`src/rtl/uart_tx_engine_if.sv`:
```
// Host-side bundle for the UART transmit engine: write port, CTS gate, serial line and status.
interface uart_tx_engine_if #(
  parameter int DATA_BITS = 8
);
  logic                 Wr_En;
  logic [DATA_BITS-1:0] Wr_Data;
  logic                 CTS;
  logic                 Tx;
  logic                 Full;
  logic                 Empty;
  logic                 Busy;
  logic                 Overflow;
  logic                 Tx_Done;

  modport master (
    output Wr_En, Wr_Data, CTS,
    input  Tx, Full, Empty, Busy, Overflow, Tx_Done
  );

  modport slave (
    input  Wr_En, Wr_Data, CTS,
    output Tx, Full, Empty, Busy, Overflow, Tx_Done
  );
endinterface

```
`src/rtl/uart_tx_engine.sv`:
```
// UART transmitter: FIFO-buffered bytes sent as start, data MSB first, optional even parity, stop bits.
// state  | meaning
// IDLE   | line high, waiting for data and CTS
// START  | start bit (low)
// DATA   | data bits, MSB first
// PARITY | XOR parity of the data bits
// STOP   | stop bit(s); last cycle may chain straight into the next frame
module uart_tx_engine #(
  parameter int SYSCLK_RATE = 4,
  parameter int BAUD_RATE   = 1,
  parameter int DATA_BITS   = 8,
  parameter int PARITY_BIT  = 1,
  parameter int STOP_BITS   = 2,
  parameter int FIFO_DEPTH  = 8
) (
  input logic               i_SysClk,
  input logic               i_Rst,
  uart_tx_engine_if.slave   io_bus
);

  localparam int BIT_CYCLES = SYSCLK_RATE / BAUD_RATE;
  localparam int BAUD_W     = $clog2(BIT_CYCLES);
  localparam int PTR_W      = $clog2(FIFO_DEPTH);
  localparam int CNT_W      = PTR_W + 1;
  localparam int IDX_W      = (DATA_BITS > 1) ? $clog2(DATA_BITS) : 1;

  typedef enum logic [2:0] {
    S_IDLE,
    S_START,
    S_DATA,
    S_PARITY,
    S_STOP
  } state_t;

  logic [DATA_BITS-1:0] r_mem [FIFO_DEPTH];
  logic [PTR_W-1:0]     r_wr_ptr;
  logic [PTR_W-1:0]     r_rd_ptr;
  logic [CNT_W-1:0]     r_count;
  logic                 r_full;
  logic                 r_empty;
  logic                 r_overflow;

  state_t               r_state;
  logic [BAUD_W-1:0]    r_baud_cnt;
  logic [IDX_W-1:0]     r_bit_idx;
  logic                 r_stop_cnt;
  logic [DATA_BITS-1:0] r_shift;
  logic                 r_parity;

  state_t               w_state_nxt;
  logic [BAUD_W-1:0]    w_baud_nxt;
  logic [IDX_W-1:0]     w_idx_nxt;
  logic                 w_stop_nxt;
  logic                 w_pop;
  logic                 w_push;
  logic                 w_tx;
  logic                 w_busy;
  logic                 w_done;
  logic                 w_baud_wrap;
  logic                 w_can_start;
  logic [CNT_W-1:0]     w_count_nxt;
  logic [DATA_BITS-1:0] w_head;

  // Full is the registered view of the count, so a write on a full cycle is refused even if a pop frees a slot.
  assign w_push      = io_bus.Wr_En && !r_full;
  assign w_count_nxt = r_count + CNT_W'(w_push) - CNT_W'(w_pop);
  assign w_head      = r_mem[r_rd_ptr];
  assign w_baud_wrap = (r_baud_cnt == BAUD_W'(BIT_CYCLES - 1));
  assign w_can_start = !r_empty && io_bus.CTS;

  always_ff @(posedge i_SysClk) begin
    if (w_push) begin
      r_mem[r_wr_ptr] <= io_bus.Wr_Data;
    end
  end

  always_ff @(posedge i_SysClk) begin
    if (!i_Rst) begin
      r_wr_ptr   <= '0;
      r_rd_ptr   <= '0;
      r_count    <= '0;
      r_full     <= 1'b0;
      r_empty    <= 1'b1;
      r_overflow <= 1'b0;
    end else begin
      r_overflow <= io_bus.Wr_En && r_full;
      if (w_push) r_wr_ptr <= r_wr_ptr + PTR_W'(1);
      if (w_pop)  r_rd_ptr <= r_rd_ptr + PTR_W'(1);
      r_count <= w_count_nxt;
      r_full  <= (w_count_nxt == CNT_W'(FIFO_DEPTH));
      r_empty <= (w_count_nxt == '0);
    end
  end

  always_ff @(posedge i_SysClk) begin
    if (!i_Rst) begin
      r_state    <= S_IDLE;
      r_baud_cnt <= '0;
      r_bit_idx  <= '0;
      r_stop_cnt <= 1'b0;
      r_shift    <= '0;
      r_parity   <= 1'b0;
    end else begin
      r_state    <= w_state_nxt;
      r_baud_cnt <= w_baud_nxt;
      r_bit_idx  <= w_idx_nxt;
      r_stop_cnt <= w_stop_nxt;
      if (w_pop) begin
        r_shift  <= w_head;
        r_parity <= ^w_head;
      end
    end
  end

  always_comb begin
    w_state_nxt = r_state;
    w_baud_nxt  = w_baud_wrap ? '0 : r_baud_cnt + BAUD_W'(1);
    w_idx_nxt   = r_bit_idx;
    w_stop_nxt  = r_stop_cnt;
    w_pop       = 1'b0;
    w_tx        = 1'b1;
    w_busy      = 1'b1;
    w_done      = 1'b0;
    case (r_state)
      S_IDLE: begin
        w_busy     = 1'b0;
        w_baud_nxt = '0;
        if (w_can_start) begin
          w_pop       = 1'b1;
          w_state_nxt = S_START;
        end
      end
      S_START: begin
        w_tx = 1'b0;
        if (w_baud_wrap) begin
          w_state_nxt = S_DATA;
          w_idx_nxt   = IDX_W'(DATA_BITS - 1);
        end
      end
      S_DATA: begin
        w_tx = r_shift[r_bit_idx];
        if (w_baud_wrap) begin
          if (r_bit_idx == '0) begin
            w_state_nxt = (PARITY_BIT != 0) ? S_PARITY : S_STOP;
            w_stop_nxt  = 1'b0;
          end else begin
            w_idx_nxt = r_bit_idx - IDX_W'(1);
          end
        end
      end
      S_PARITY: begin
        w_tx = r_parity;
        if (w_baud_wrap) begin
          w_state_nxt = S_STOP;
          w_stop_nxt  = 1'b0;
        end
      end
      S_STOP: begin
        if (w_baud_wrap) begin
          if (r_stop_cnt == 1'(STOP_BITS - 1)) begin
            w_done     = 1'b1;
            w_stop_nxt = 1'b0;
            // Chaining straight into START keeps back-to-back frames gapless.
            if (w_can_start) begin
              w_pop       = 1'b1;
              w_state_nxt = S_START;
            end else begin
              w_state_nxt = S_IDLE;
            end
          end else begin
            w_stop_nxt = r_stop_cnt + 1'b1;
          end
        end
      end
      default: begin
        w_state_nxt = S_IDLE;
      end
    endcase
  end

  assign io_bus.Tx       = w_tx;
  assign io_bus.Full     = r_full;
  assign io_bus.Empty    = r_empty;
  assign io_bus.Busy     = w_busy;
  assign io_bus.Overflow = r_overflow;
  assign io_bus.Tx_Done  = w_done;

endmodule

```
`src/flat_wrapper.sv`:
```
// flat-port wrapper written by rule: the top's interface ports become plain ports
module uart_tx_engine_flat 
#(
  parameter int SYSCLK_RATE = 4,
  parameter int BAUD_RATE   = 1,
  parameter int DATA_BITS   = 8,
  parameter int PARITY_BIT  = 1,
  parameter int STOP_BITS   = 2,
  parameter int FIFO_DEPTH  = 8
)
  (i_SysClk, i_Rst, io_bus_Wr_En, io_bus_Wr_Data, io_bus_CTS, io_bus_Tx, io_bus_Full, io_bus_Empty, io_bus_Busy, io_bus_Overflow, io_bus_Tx_Done);
  uart_tx_engine_if #(.DATA_BITS(DATA_BITS)) io_bus_i ();
  input logic i_SysClk;
  input logic i_Rst;
  input wire logic [$bits(io_bus_i.Wr_En)-1:0] io_bus_Wr_En;
  input wire logic [$bits(io_bus_i.Wr_Data)-1:0] io_bus_Wr_Data;
  input wire logic [$bits(io_bus_i.CTS)-1:0] io_bus_CTS;
  output wire logic [$bits(io_bus_i.Tx)-1:0] io_bus_Tx;
  output wire logic [$bits(io_bus_i.Full)-1:0] io_bus_Full;
  output wire logic [$bits(io_bus_i.Empty)-1:0] io_bus_Empty;
  output wire logic [$bits(io_bus_i.Busy)-1:0] io_bus_Busy;
  output wire logic [$bits(io_bus_i.Overflow)-1:0] io_bus_Overflow;
  output wire logic [$bits(io_bus_i.Tx_Done)-1:0] io_bus_Tx_Done;
  assign io_bus_i.Wr_En = io_bus_Wr_En;
  assign io_bus_i.Wr_Data = io_bus_Wr_Data;
  assign io_bus_i.CTS = io_bus_CTS;
  assign io_bus_Tx = io_bus_i.Tx;
  assign io_bus_Full = io_bus_i.Full;
  assign io_bus_Empty = io_bus_i.Empty;
  assign io_bus_Busy = io_bus_i.Busy;
  assign io_bus_Overflow = io_bus_i.Overflow;
  assign io_bus_Tx_Done = io_bus_i.Tx_Done;
  uart_tx_engine #(.SYSCLK_RATE(SYSCLK_RATE), .BAUD_RATE(BAUD_RATE), .DATA_BITS(DATA_BITS), .PARITY_BIT(PARITY_BIT), .STOP_BITS(STOP_BITS), .FIFO_DEPTH(FIFO_DEPTH)) u_core (.i_SysClk(i_SysClk), .i_Rst(i_Rst), .io_bus(io_bus_i));
endmodule
```
`config.mk`:
```
export PLATFORM = asap7
export DESIGN_NAME = uart_tx_engine_flat
export DESIGN_NICKNAME = d
export VERILOG_FILES = /design/src/rtl/uart_tx_engine_if.sv /design/src/rtl/uart_tx_engine.sv /design/src/flat_wrapper.sv
export SDC_FILE = /design/constraint.sdc
export NUM_CORES = 1
export LEC_CHECK = 0
export BUFFER_PORTS_ARGS = -buffer_cell BUFx2_ASAP7_75t_R
export CORE_UTILIZATION = 44
export CORNER = TC
export CTS_CLUSTER_DIAMETER = 25
export DETAILED_ROUTE_END_ITERATION = 10
export GPL_ROUTABILITY_DRIVEN = 0
export HOLD_SLACK_MARGIN = 3.0
export REMOVE_ABC_BUFFERS = 1
export SLEW_MARGIN = 40
export SYNTH_ARGS = -nofsm -noshare
export SYNTH_HDL_FRONTEND = slang
export SYNTH_SLANG_ARGS = --single-unit
```
`constraint.sdc`:
```
# times in ps, capacitances in fF
create_clock -name i_SysClk -period 380 [get_ports i_SysClk]
set_clock_uncertainty 20 [all_clocks]
set_input_delay 19 -clock i_SysClk [delete_from_list [all_inputs] [get_ports i_SysClk]]
set_output_delay 19 -clock i_SysClk [all_outputs]
set_load 5 [all_outputs]
```
* After elaboration in Yosys (flattened, before gate mapping)
Memory sizes are Yosys's and may differ from the RTL's. A register that Yosys moved wholly into a read port is not among the register bits.
Index checks and enable logic that the tools add are counted.
** Word-level totals
- Memory bits (writable) :: 64
- Bits of input ports :: 12
- Register bits after elaboration :: 31
- Memories :: 1
- Word-level logic and storage cells :: 85
** Memory list
- u_core.r_mem :: depth 8, width 8, read ports 1, clocked after memory_dff 1, wr ports 1, RTL line uart_tx_engine.sv:35 : logic [DATA_BITS-1:0] r_mem [FIFO_DEPTH];
** Cells by class
- Equal/unequal tests :: 14
- Muxes and demuxes :: 34
- Bitwise gates (word level) :: 1
- Reductions and logical operators :: 15
- Order comparisons :: 1
- Add/sub/neg operators :: 7
** Operators with widths (number)
- $mux W3 :: 12
- $mux W1 :: 16
- $pmux W3 S5 :: 1
- $ne A2 B1 Y1 const B :: 7
- $reduce_xor A8 Y1 :: 1
- $reduce_and A7 Y1 :: 1
- $add A3 B1 Y3 const B :: 2
- $eq A3 B2 Y1 const B :: 2
- $logic_not A3 Y1 :: 2
- $pmux W1 S3 :: 2
- $pmux W3 S2 :: 1
- $reduce_and A5 Y1 :: 1
- $add A4 B1 Y4 :: 1
- $eq A4 B4 Y1 const B :: 1
- $logic_not A4 Y1 :: 1
- $lt A3 B4 Y1 const B :: 1
- $reduce_and A4 Y1 :: 1
- $sub A4 B1 Y4 :: 1
- $bmux W1 S3 :: 1
- $eq A3 B1 Y1 const B :: 1
- $eq A3 B3 Y1 const B :: 1
- $logic_and A1 B1 Y1 :: 3
- $reduce_bool A3 Y1 :: 1
- $reduce_or A3 Y1 :: 1
- 9 further kinds :: 10

* Longest topological paths before layout
Gate-level depths: netlist (run 1).
- Word-level depth :: 8
- Depth in mapped cells :: 10

* Least setup slack after synthesis (run 1)
No wires, ideal clock.
- Kind :: register -> register
- From :: register u_core.r_baud_cnt[0]
- To :: register u_core.r_full (netlist: u_core.io_bus.Full)
- Clock period less this slack :: 387.0 ps
- Data arrival time :: 346.6 ps
- Stages on the path, launching flop included :: 11
- Setup slack :: -7.0 ps
- Data required time :: 339.7 ps
- Path buffers :: 0
- Cells stage by stage :: DFFHQNx1 -> NOR2x1 -> AOI21x1 -> OR3x1 -> XNOR2x2 -> AND3x1 -> FAx1 -> XNOR2x2 -> XNOR2x2 -> NOR3x1 -> AND3x1
** On the way
- Word-level cells in the longest chain between the ends :: 5
** Ends and longest elaborated chain
- start, declared :: RTL line uart_tx_engine.sv:44 : logic [BAUD_W-1:0] r_baud_cnt;
- start signal, assigned :: RTL line uart_tx_engine.sv:105 : r_baud_cnt <= w_baud_nxt;
- $eq A2 B2 Y1 :: RTL line uart_tx_engine.sv:68 : assign w_baud_wrap = (r_baud_cnt == BAUD_W'(BIT_CYCLES - 1));
- $mux W1 :: RTL line uart_tx_engine.sv:159 : if (w_baud_wrap) begin
- $pmux W1 S2 :: RTL line uart_tx_engine.sv:124 : case (r_state)
- $sub A4 B1 Y4 :: RTL line uart_tx_engine.sv:66 : assign w_count_nxt = r_count + CNT_W'(w_push) - CNT_W'(w_pop);
- $eq A4 B4 Y1 :: RTL line uart_tx_engine.sv:90 : r_full <= (w_count_nxt == CNT_W'(FIFO_DEPTH));
- end signal, assigned :: RTL line uart_tx_engine.sv:90
- end, declared :: RTL line uart_tx_engine.sv:39 : logic r_full;
Every way passes these cells.
A chain may end at the register's enable or synchronous reset.

* Final worst setup path (run 1)
- From :: register u_core.r_stop_cnt
- To :: register u_core.r_full (netlist: u_core.io_bus.Full)
** On the way
- Word-level cells in the longest chain between the ends :: 5
** Ends and longest elaborated chain
- start, declared :: RTL line uart_tx_engine.sv:46 : logic r_stop_cnt;
- start signal, assigned :: RTL line uart_tx_engine.sv:107 : r_stop_cnt <= w_stop_nxt;
- $mux W1 :: RTL line uart_tx_engine.sv:160 : if (r_stop_cnt == 1'(STOP_BITS - 1)) begin
- $mux W1 :: RTL line uart_tx_engine.sv:159
- $pmux W1 S2 :: RTL line uart_tx_engine.sv:124
- $sub A4 B1 Y4 :: RTL line uart_tx_engine.sv:66
- $eq A4 B4 Y1 :: RTL line uart_tx_engine.sv:90
Every way passes these cells.

==> flow_metrics.tcl, run 1 <==
set metrics [dict create \
    status "completed" \
    synthXorXnorAreaFrac_pct 1.98 \
    synth.top_cell.area_share_pct 39.3 \
    relSlewSlack_pct 47.2 \
    dp_cells 654 \
    cts.sinks 98 \
    rows 47 \
    dr.pass1.iters 3 \
    hold_depth 5 \
    synth_compound_area_share_pct 24.0 \
    nets 623 \
    cp_max_fo 3 \
    synth_comb_area_leader "simple AND/OR/NAND/NOR gates" \
    yosys.area_share.simple_pct 26.5 \
    cts_made_buffers 9 \
    synthTopCellsByCount "98 x DFFHQNx1, 78 x NAND2x1, 57 x INVx1" \
    clk_pin_slew_ps 26 \
    worst_slack_ps 18.5 \
    h-tree-depth 3 \
    cts_setup_buffers 0 \
    crit_arrival_ps 395 \
    grt_max_degree 33 \
    start_util_pct 44.8 \
    io_pins 18 \
    wire_per_inst_um 1.78 \
    grt_overflow 0 \
    critPathKind "flop to flop" \
    finalCritPeriodShare_pct 95.1 \
    setup_violations 0 \
    r2r_cells 10 \
    cap_violations 0 \
    min_to "u_core.r_state[0]" \
    async_reset_ff_share_pct 0 \
    vdd_drop_max_uv 2690 \
    yosys.area.top_type "DFFHQNx1" \
    power.density_mw_per_mm2 13800 \
    die_y_um 14.9 \
    design.core.area_sq_um 162 \
    timing.rr.start "u_core.r_stop_cnt" \
    fmax_mhz 2770 \
    reg2reg_slack_ps 19 \
    grt_pass1_wl_um 2100 \
    min_path_type "input port to flop" \
    synth_fa_ha_area_share_pct 0.281 \
    rsz0062_at_grt "no" \
    ys_seq_elements 98 \
    drive_gt1_share_pct 33.0 \
    holdWs_ps 7.42 \
    die_w_um 14.9 \
    grt_usage_pct 7.25 \
    cts_tree "built" \
    start_kind "flop" \
    diodes 0 \
    slew_viol_final 0 \
    syn_inst 562 \
    min-delay-start "io_bus_CTS" \
    fin_setup_tns_ps 0 \
    p_leak_nw 67.9 \
    die-area_sq_um 221 \
    ys_warn_count 1 \
    synth.area.top_cells "DFFHQNx1 39%, NAND2x1 9.4%, OA211x2 7.1%, AO21x1 6.3%, NOR2x1 5.4%" \
    ant_nets 0 \
    hpwl_um 850 \
    fin_crit_ps 361 \
    end_kind "flop" \
    final_cells 709 \
    tightestPinTransition_ps 169 \
    grt_pass1_vias 4444 \
    final_area_sq_um 79.6 \
    synth_area_sq_um 72.8 \
    cp-startpoint "u_core.r_stop_cnt" \
    postSynthAreaPerCell_sq_um 0.129 \
    final_hold_viol_count 0 \
    netlist-cell-type-count 30 \
    synth_seq_area_share_pct 39.3 \
    clock_latency_ps 66 \
    cp.required_ps 414 \
    drc 0 \
    clockBufferDepth 2 \
    portBuffers 17 \
    vias 4806 \
    cts_root_buf "BUFx4" \
    drt-vias-per-instance 6.78 \
    drt_wl_total_um 1260 \
    synthFlopType "DFFHQNx1" \
    pre_cts_ws_ps 16.3 \
    syn2layout_area_growth_pct 9.38 \
    r2r-end "u_core.io_bus.Full" \
    dpl_cell_area_sq_um 75.1 \
    fill_cells 871 \
    post-synth-top-count-cell "DFFHQNx1" \
    drt_iter0_markers 106 \
]
-- worst max path at each step --
| stage | endpoint | slack, ps |
|---|---|---|
| 2_1_floorplan | u_core.r_parity | -129 |
| 3_3_place_gp | u_core.io_bus.Full | 21 |
| 3_5_place_dp | u_core.io_bus.Full | 16 |
| 4_1_cts | io_bus_Tx | 12 |
| 5_1_grt | u_core.io_bus.Full | 11 |
| 6_report | u_core.io_bus.Full | 19 |
-- worst max-delay path: stages (launching register included) --
cell and delay (ps):
DFFHQNx1 60, INVx1 20, AOI21x1 13, OR3x1 38, XNOR2x2 35, AND3x1 29
FAx1 20, XNOR2x2 34, XNOR2x2 37, NOR3x1 16, AND3x1 27
-- placed cells by master, fill, tap and decap left out --
cell type,n
BUFx2,59
AND4x1,3
AO211x2,8
OA211x2,44
FAx1,1
BUFx6f,2
AND2x2,14
XNOR2x2,5
OR5x1,1
DFFHQNx2,2
NAND2x1,78
XOR2x2,4
NOR2x1,45
OR4x1,1
DFFHQNx1,96
OR3x1,25
OR2x2,3
AO32x1,1
OA31x2,2
AOI21x1,6
AOI211x1,6
OA21x2,32
AND5x1,5
AND3x1,19
BUFx4,9
AO22x1,1
BUFx10,1
INVx3,1
BUFx3,15
BUFx4f,2
NOR3x1,13
AO21x1,52
OAI21x1,2
INVx1,57
-- flip-flops by register name, indices dropped and copies added, names as in the netlist, named ones only --
register and cells:
u_core.r_bit_idx 3, u_core.io_bus.Full 1, u_core.r_baud_cnt 2, u_core.r_count 4
u_core.io_bus.Overflow 1, u_core.r_wr_ptr 3, u_core.r_state 3, u_core.r_shift 8
u_core.r_mem 64, u_core.r_parity 1, u_core.r_rd_ptr 3, u_core.io_bus.Empty 1
u_core.r_stop_cnt 1
-- metal layers --
metal / wire length (um) / track usage [%] / share of wire (%) / vias up
M3: 609 / 14.0 / 48 / 136
M2: 575 / 17.5 / 46 / 2656
M4: 46 / 1.46 / 3.6 / 24
M6: 0 / 0 / 0 / 0
M7: 0 / 0 / 0 / -
M5: 29 / 2.35 / 2.3 / 0
M1: - / - / - / 1990
-- cell families (layout without fill, tap and decap cells) --
kind of cell	count (synthesis)	count (layout)
AO/OA/AOI/OAI	154	154
XOR/XNOR	9	9
adder cells (fa/ha/maj)	1	1
buffers and inverters	93	146
flip-flops	98	98
AND/OR/NAND/NOR	207	207
-- report_power, final --
group	switching, mW	internal (mW)
Sequential	0.0585	0.433
Combinational	0.201	0.239
Clock	0.0953	0.0721
Total	0.355	0.744
-- per-stage QoR --
stage	utilization [%]	power [mW]
floorplan	-	0.880
global placement	46.2	0.928
detailed placement	46.2	0.931
CTS	49.0	1.10
global route	49.0	1.14
finish	49.0	1.10
-- layout make-up --
type,instances,area [sq um],share of cell area (%)
clock buffers,15,1.57,1.98
clock inverters,1,0.0729,0.0916
inverters,57,2.49,3.13
multi-input cells,371,38.4,48.3
flip-flops and latches,98,28.6,35.9
well taps,94,2.74,3.44
repair buffers,73,5.69,7.14
-- repair_timing --
action	CTS	global route
endpoints found under the setup margin	0	1
resized for setup	0	1
hold buffers	39	0
hold endpoints to repair	95	0
No activity file was read; power rests on OpenSTA's default activity.
==> inputs of run 2 (changes only) <==
--- a/config.mk
+++ b/config.mk
@@ -9,5 +9,5 @@
 export CORE_UTILIZATION = 44
 export CORNER = TC
-export CTS_CLUSTER_DIAMETER = 25
+export CTS_CLUSTER_DIAMETER = 8
 export DETAILED_ROUTE_END_ITERATION = 10
 export GPL_ROUTABILITY_DRIVEN = 0
==> constraint.sdc (replaced) <==
# times in ps, capacitances in fF
create_clock -name i_SysClk -period 430 [get_ports i_SysClk]
set_clock_uncertainty 20 [all_clocks]
set_input_delay 64.5 -clock i_SysClk [delete_from_list [all_inputs] [get_ports i_SysClk]]
set_output_delay 64.5 -clock i_SysClk [all_outputs]
set_load 5 [all_outputs]
==> flow_metrics.tcl, run 2 (synthesized netlist as in run 1, its figures left out) <==
set metrics [dict create \
    clockBufferDepth 2 \
    h-tree-depth 3 \
    end_kind "output pin" \
    rsz0062_at_grt "no" \
    die-area_sq_um 221 \
    grt_max_degree 33 \
    power.density_mw_per_mm2 12800 \
    final_core_utilization_pct 47.6 \
    worst_slack_ps 32.3 \
    setup_violations 0 \
    mostFrequentLayoutCell "DFFHQNx1" \
    drive_gt1_share_pct 28.3 \
    cts_root_buf "BUFx4" \
    grt_overflow 0 \
    fin_crit_ps 398 \
    top_register "u_core.r_mem" \
    tightestPinTransition_ps 175 \
    syn2layout_area_growth_pct 6.15 \
    p_leak_nw 65.0 \
    clock_latency_ps 68 \
    reg.largest.list "u_core.r_mem (64), u_core.r_shift (8), u_core.r_count (4)" \
    design.core.area_sq_um 162 \
    io_pins 18 \
    critPathKind "flop to output pin" \
    cts_tree "built" \
    vias 4631 \
    layout_common_cells "96 x DFFHQNx1, 78 x NAND2x1, 57 x INVx1" \
    cts_made_buffers 9 \
    crit_arrival_ps 313 \
    grt_pass1_wl_um 2020 \
    dpl_cell_area_sq_um 74.4 \
    grt_pass1_vias 4192 \
    final_hold_viol_count 0 \
    cp.required_ps 346 \
    drt_wl_total_um 1250 \
    die_y_um 14.9 \
    rows 47 \
    ant_nets 0 \
    fmax_mhz 2510 \
    cts_setup_buffers 0 \
    drt-vias-per-instance 6.92 \
    grt_usage_pct 7.07 \
    wire_per_inst_um 1.86 \
    portBuffers 17 \
    cts.sinks 98 \
    slew_viol_final 0 \
    start_kind "flop" \
    cap_violations 0 \
    status "completed" \
    final_area_sq_um 77.2 \
    largest_reg_flops 64 \
    relSlewSlack_pct 45.2 \
    dr.pass1.iters 3 \
    diodes 0 \
    cp_max_fo 13 \
    pre_cts_ws_ps 41.8 \
    nets 583 \
    vdd_drop_max_uv 2750 \
    clk_pin_slew_ps 29 \
    finalCritPeriodShare_pct 92.5 \
    drc 0 \
    drt_iter0_markers 110 \
    hpwl_um 816 \
    min_path_type "input port to flop" \
    start_util_pct 44.8 \
    die_w_um 14.9 \
]
[run 2: final cells by class]
type / count / area (sq um)
multi-input cells: 371 / 38.4
well taps: 94 / 2.74
clock inverters: 3 / 0.496
repair buffers: 33 / 2.65
fillers: 788 / 85.2
clock buffers: 13 / 1.84
inverters: 57 / 2.49
flip-flops and latches: 98 / 28.6
[run 2: report_power, final]
group          internal [mW]  switching (mW)  total (mW)
Combinational          0.202           0.171       0.373
Sequential             0.382          0.0538       0.436
Clock                 0.0868          0.0951       0.182
[run 2: stage by stage]
| stage | hold slack (ps) | instances | setup TNS [ps] | total power, mW |
|---|---|---|---|---|
| floorplan | 44.3 | 526 | -166 | 0.778 |
| global placement | 45.5 | 646 | 0 | 0.816 |
| detailed placement | 45.2 | 646 | 0 | 0.819 |
| CTS | 3.27 | 664 | 0 | 0.993 |
| global route | 3.03 | 669 | 0 | 1.03 |
| finish | 6.31 | 669 | 0 | 0.991 |
[run 2: timing repair]
action                                  CTS  global route
resized for setup                         0             1
hold buffers                              2             5
endpoints found under the setup margin    0             1
endpoints found under the hold margin     2            22
[run 2: path summary, 6_finish.rpt]
check	start	end	slack [ps]	cells after the start
worst min register to register	u_core.r_mem[3][6]	u_core.r_mem[3][6]	45	2
worst min-delay path	io_bus_Wr_Data[4]	u_core.r_mem[4][4]	6	2
worst max-delay path	u_core.r_bit_idx[0]	io_bus_Tx	32	7
worst max register to register	u_core.r_baud_cnt[1]	u_core.io_bus.Full	42	10
[run 2: routing by layer]
layer	wire length (um)	track usage, %	up-vias
M2	572	16.8	2554
M3	594	13.6	143
M4	58	2.10	24
M1	-	-	1910
M5	21	1.94	0
M7	0	0	-
M6	0	0	0
[run 2: critical path: stages, from the launching register on]
cell      delay (ps)
DFFHQNx2          89
NAND2x1           13
OA211x2           39
OR3x1             31
AOI21x1           13
OA211x2           27
INVx1              8
BUFx2             26
==> inputs of run 3 (changes only) <==
CORE_ASPECT_RATIO = 1.2   (was not set)
==> flow_metrics.tcl, run 3 (synthesized netlist as in run 1, its figures left out) <==
set metrics [dict create \
    status "completed" \
    die_y_um 16.1 \
    grt_max_degree 65 \
    design.core.area_sq_um 161 \
    fin_setup_tns_ps 0 \
    reg2reg_slack_ps 33 \
    grt_usage_pct 6.97 \
    rsz0062_at_grt "no" \
    min-delay-start "io_bus_Wr_Data[1]" \
    drive_gt1_share_pct 27.5 \
    h-tree-depth 3 \
    cp-startpoint "u_core.r_bit_idx[0]" \
    end_kind "output pin" \
    vias 4647 \
    vdd_drop_max_uv 3140 \
    die-area_sq_um 221 \
    fin_crit_ps 414 \
    clk_pin_slew_ps 29 \
    nets 578 \
    tightestPinTransition_ps 173 \
    drt-vias-per-instance 6.92 \
    total_power_mw 0.985 \
    rows 51 \
    reg.largest.list "u_core.r_mem (64), u_core.r_shift (8), u_core.r_count (4)" \
    cap_violations 0 \
    p_leak_nw 64.1 \
    start_util_pct 45.3 \
    fmax_mhz 2420 \
    drt_wl_total_um 1230 \
    cts_made_buffers 9 \
    worst_slack_ps 16.5 \
    holdWs_ps 7.75 \
    hpwl_um 810 \
    cp_max_fo 13 \
    grt_pass1_vias 4238 \
    clock_latency_ps 66 \
    drc 0 \
    cts.sinks 98 \
    finalCritPeriodShare_pct 96.2 \
    grt_overflow 0 \
    wire_per_inst_um 1.83 \
    diodes 0 \
    die_w_um 13.7 \
    cts_root_buf "BUFx4" \
    syn2layout_area_growth_pct 5.51 \
    top_register "u_core.r_mem" \
    pre_cts_ws_ps 35.5 \
    slew_viol_final 0 \
    min_path_type "input port to flop" \
    dr.pass1.iters 2 \
    critPathKind "flop to output pin" \
    relSlewSlack_pct 45.9 \
    power.density_mw_per_mm2 12800 \
    cts_tree "built" \
    crit_arrival_ps 329 \
    cp.required_ps 346 \
    ant_nets 0 \
    largest_reg_flops 64 \
    drt_iter0_markers 95 \
    setup_violations 0 \
    layout_common_cells "97 x DFFHQNx1, 78 x NAND2x1, 57 x INVx1" \
    mostFrequentLayoutCell "DFFHQNx1" \
    grt_pass1_wl_um 2000 \
    start_kind "flop" \
    portBuffers 17 \
    clockBufferDepth 2 \
    io_pins 18 \
    final_hold_viol_count 0 \
]
[run 3: timing repair]
item / CTS / global route
setup buffers: 0 / 0
gates resized for setup: 0 / 0
endpoints found under the hold margin: 1 / 8
setup endpoints to repair: 0 / 0
hold buffers: 1 / 3
[run 3: power breakdown]
part | switching, mW | internal (mW)
Clock | 0.0901 | 0.0887
Combinational | 0.174 | 0.200
Sequential | 0.0509 | 0.382
[run 3: critical path, cell delays in order, from the launching register on]
cell      delay (ps)
DFFHQNx1         100
NAND2x1           15
OA211x2           40
OR3x1             31
AOI21x1           12
OA211x2           27
INVx1              8
BUFx2             26
[run 3: metal layers]
| layer | wire length [um] | GRT usage, % | part of all wire, % |
|---|---|---|---|
| M7 | 0 | 0 | 0 |
| M6 | 0 | 0 | 0 |
| M5 | 38 | 2.76 | 3.1 |
| M4 | 55 | 1.44 | 4.5 |
| M3 | 597 | 13.6 | 49 |
| M2 | 537 | 16.2 | 44 |
[run 3: metrics by stage]
stage / std cells / cell area, sq um / util, %
6_report: 672 / 76.8 / 47.8
5_1_grt: 672 / 76.8 / 47.8
4_1_cts: 669 / 76.6 / 47.7
3_5_place_dp: 652 / 74.4 / 46.3
3_3_place_gp: 652 / 74.4 / 46.3
2_1_floorplan: 526 / 69.5 / -
[run 3: final cells by class]
cell class / count / area, sq um
multi-input combinational: 371 / 38.4
timing repair buffer: 28 / 2.20
clock inverter: 2 / 0.146
tap: 102 / 2.97
fill: 821 / 83.8
sequential: 98 / 28.6
clock buffer: 14 / 1.95
inverter: 57 / 2.49
[run 3: worst paths after layout]
| kind | to | cells past startpoint |
|---|---|---|
| setup / recovery | io_bus_Tx | 7 |
| hold / removal | u_core.r_mem[4][1] | 2 |
| setup reg to reg | u_core.r_parity | 7 |
| hold reg to reg | u_core.r_mem[3][6] | 2 |
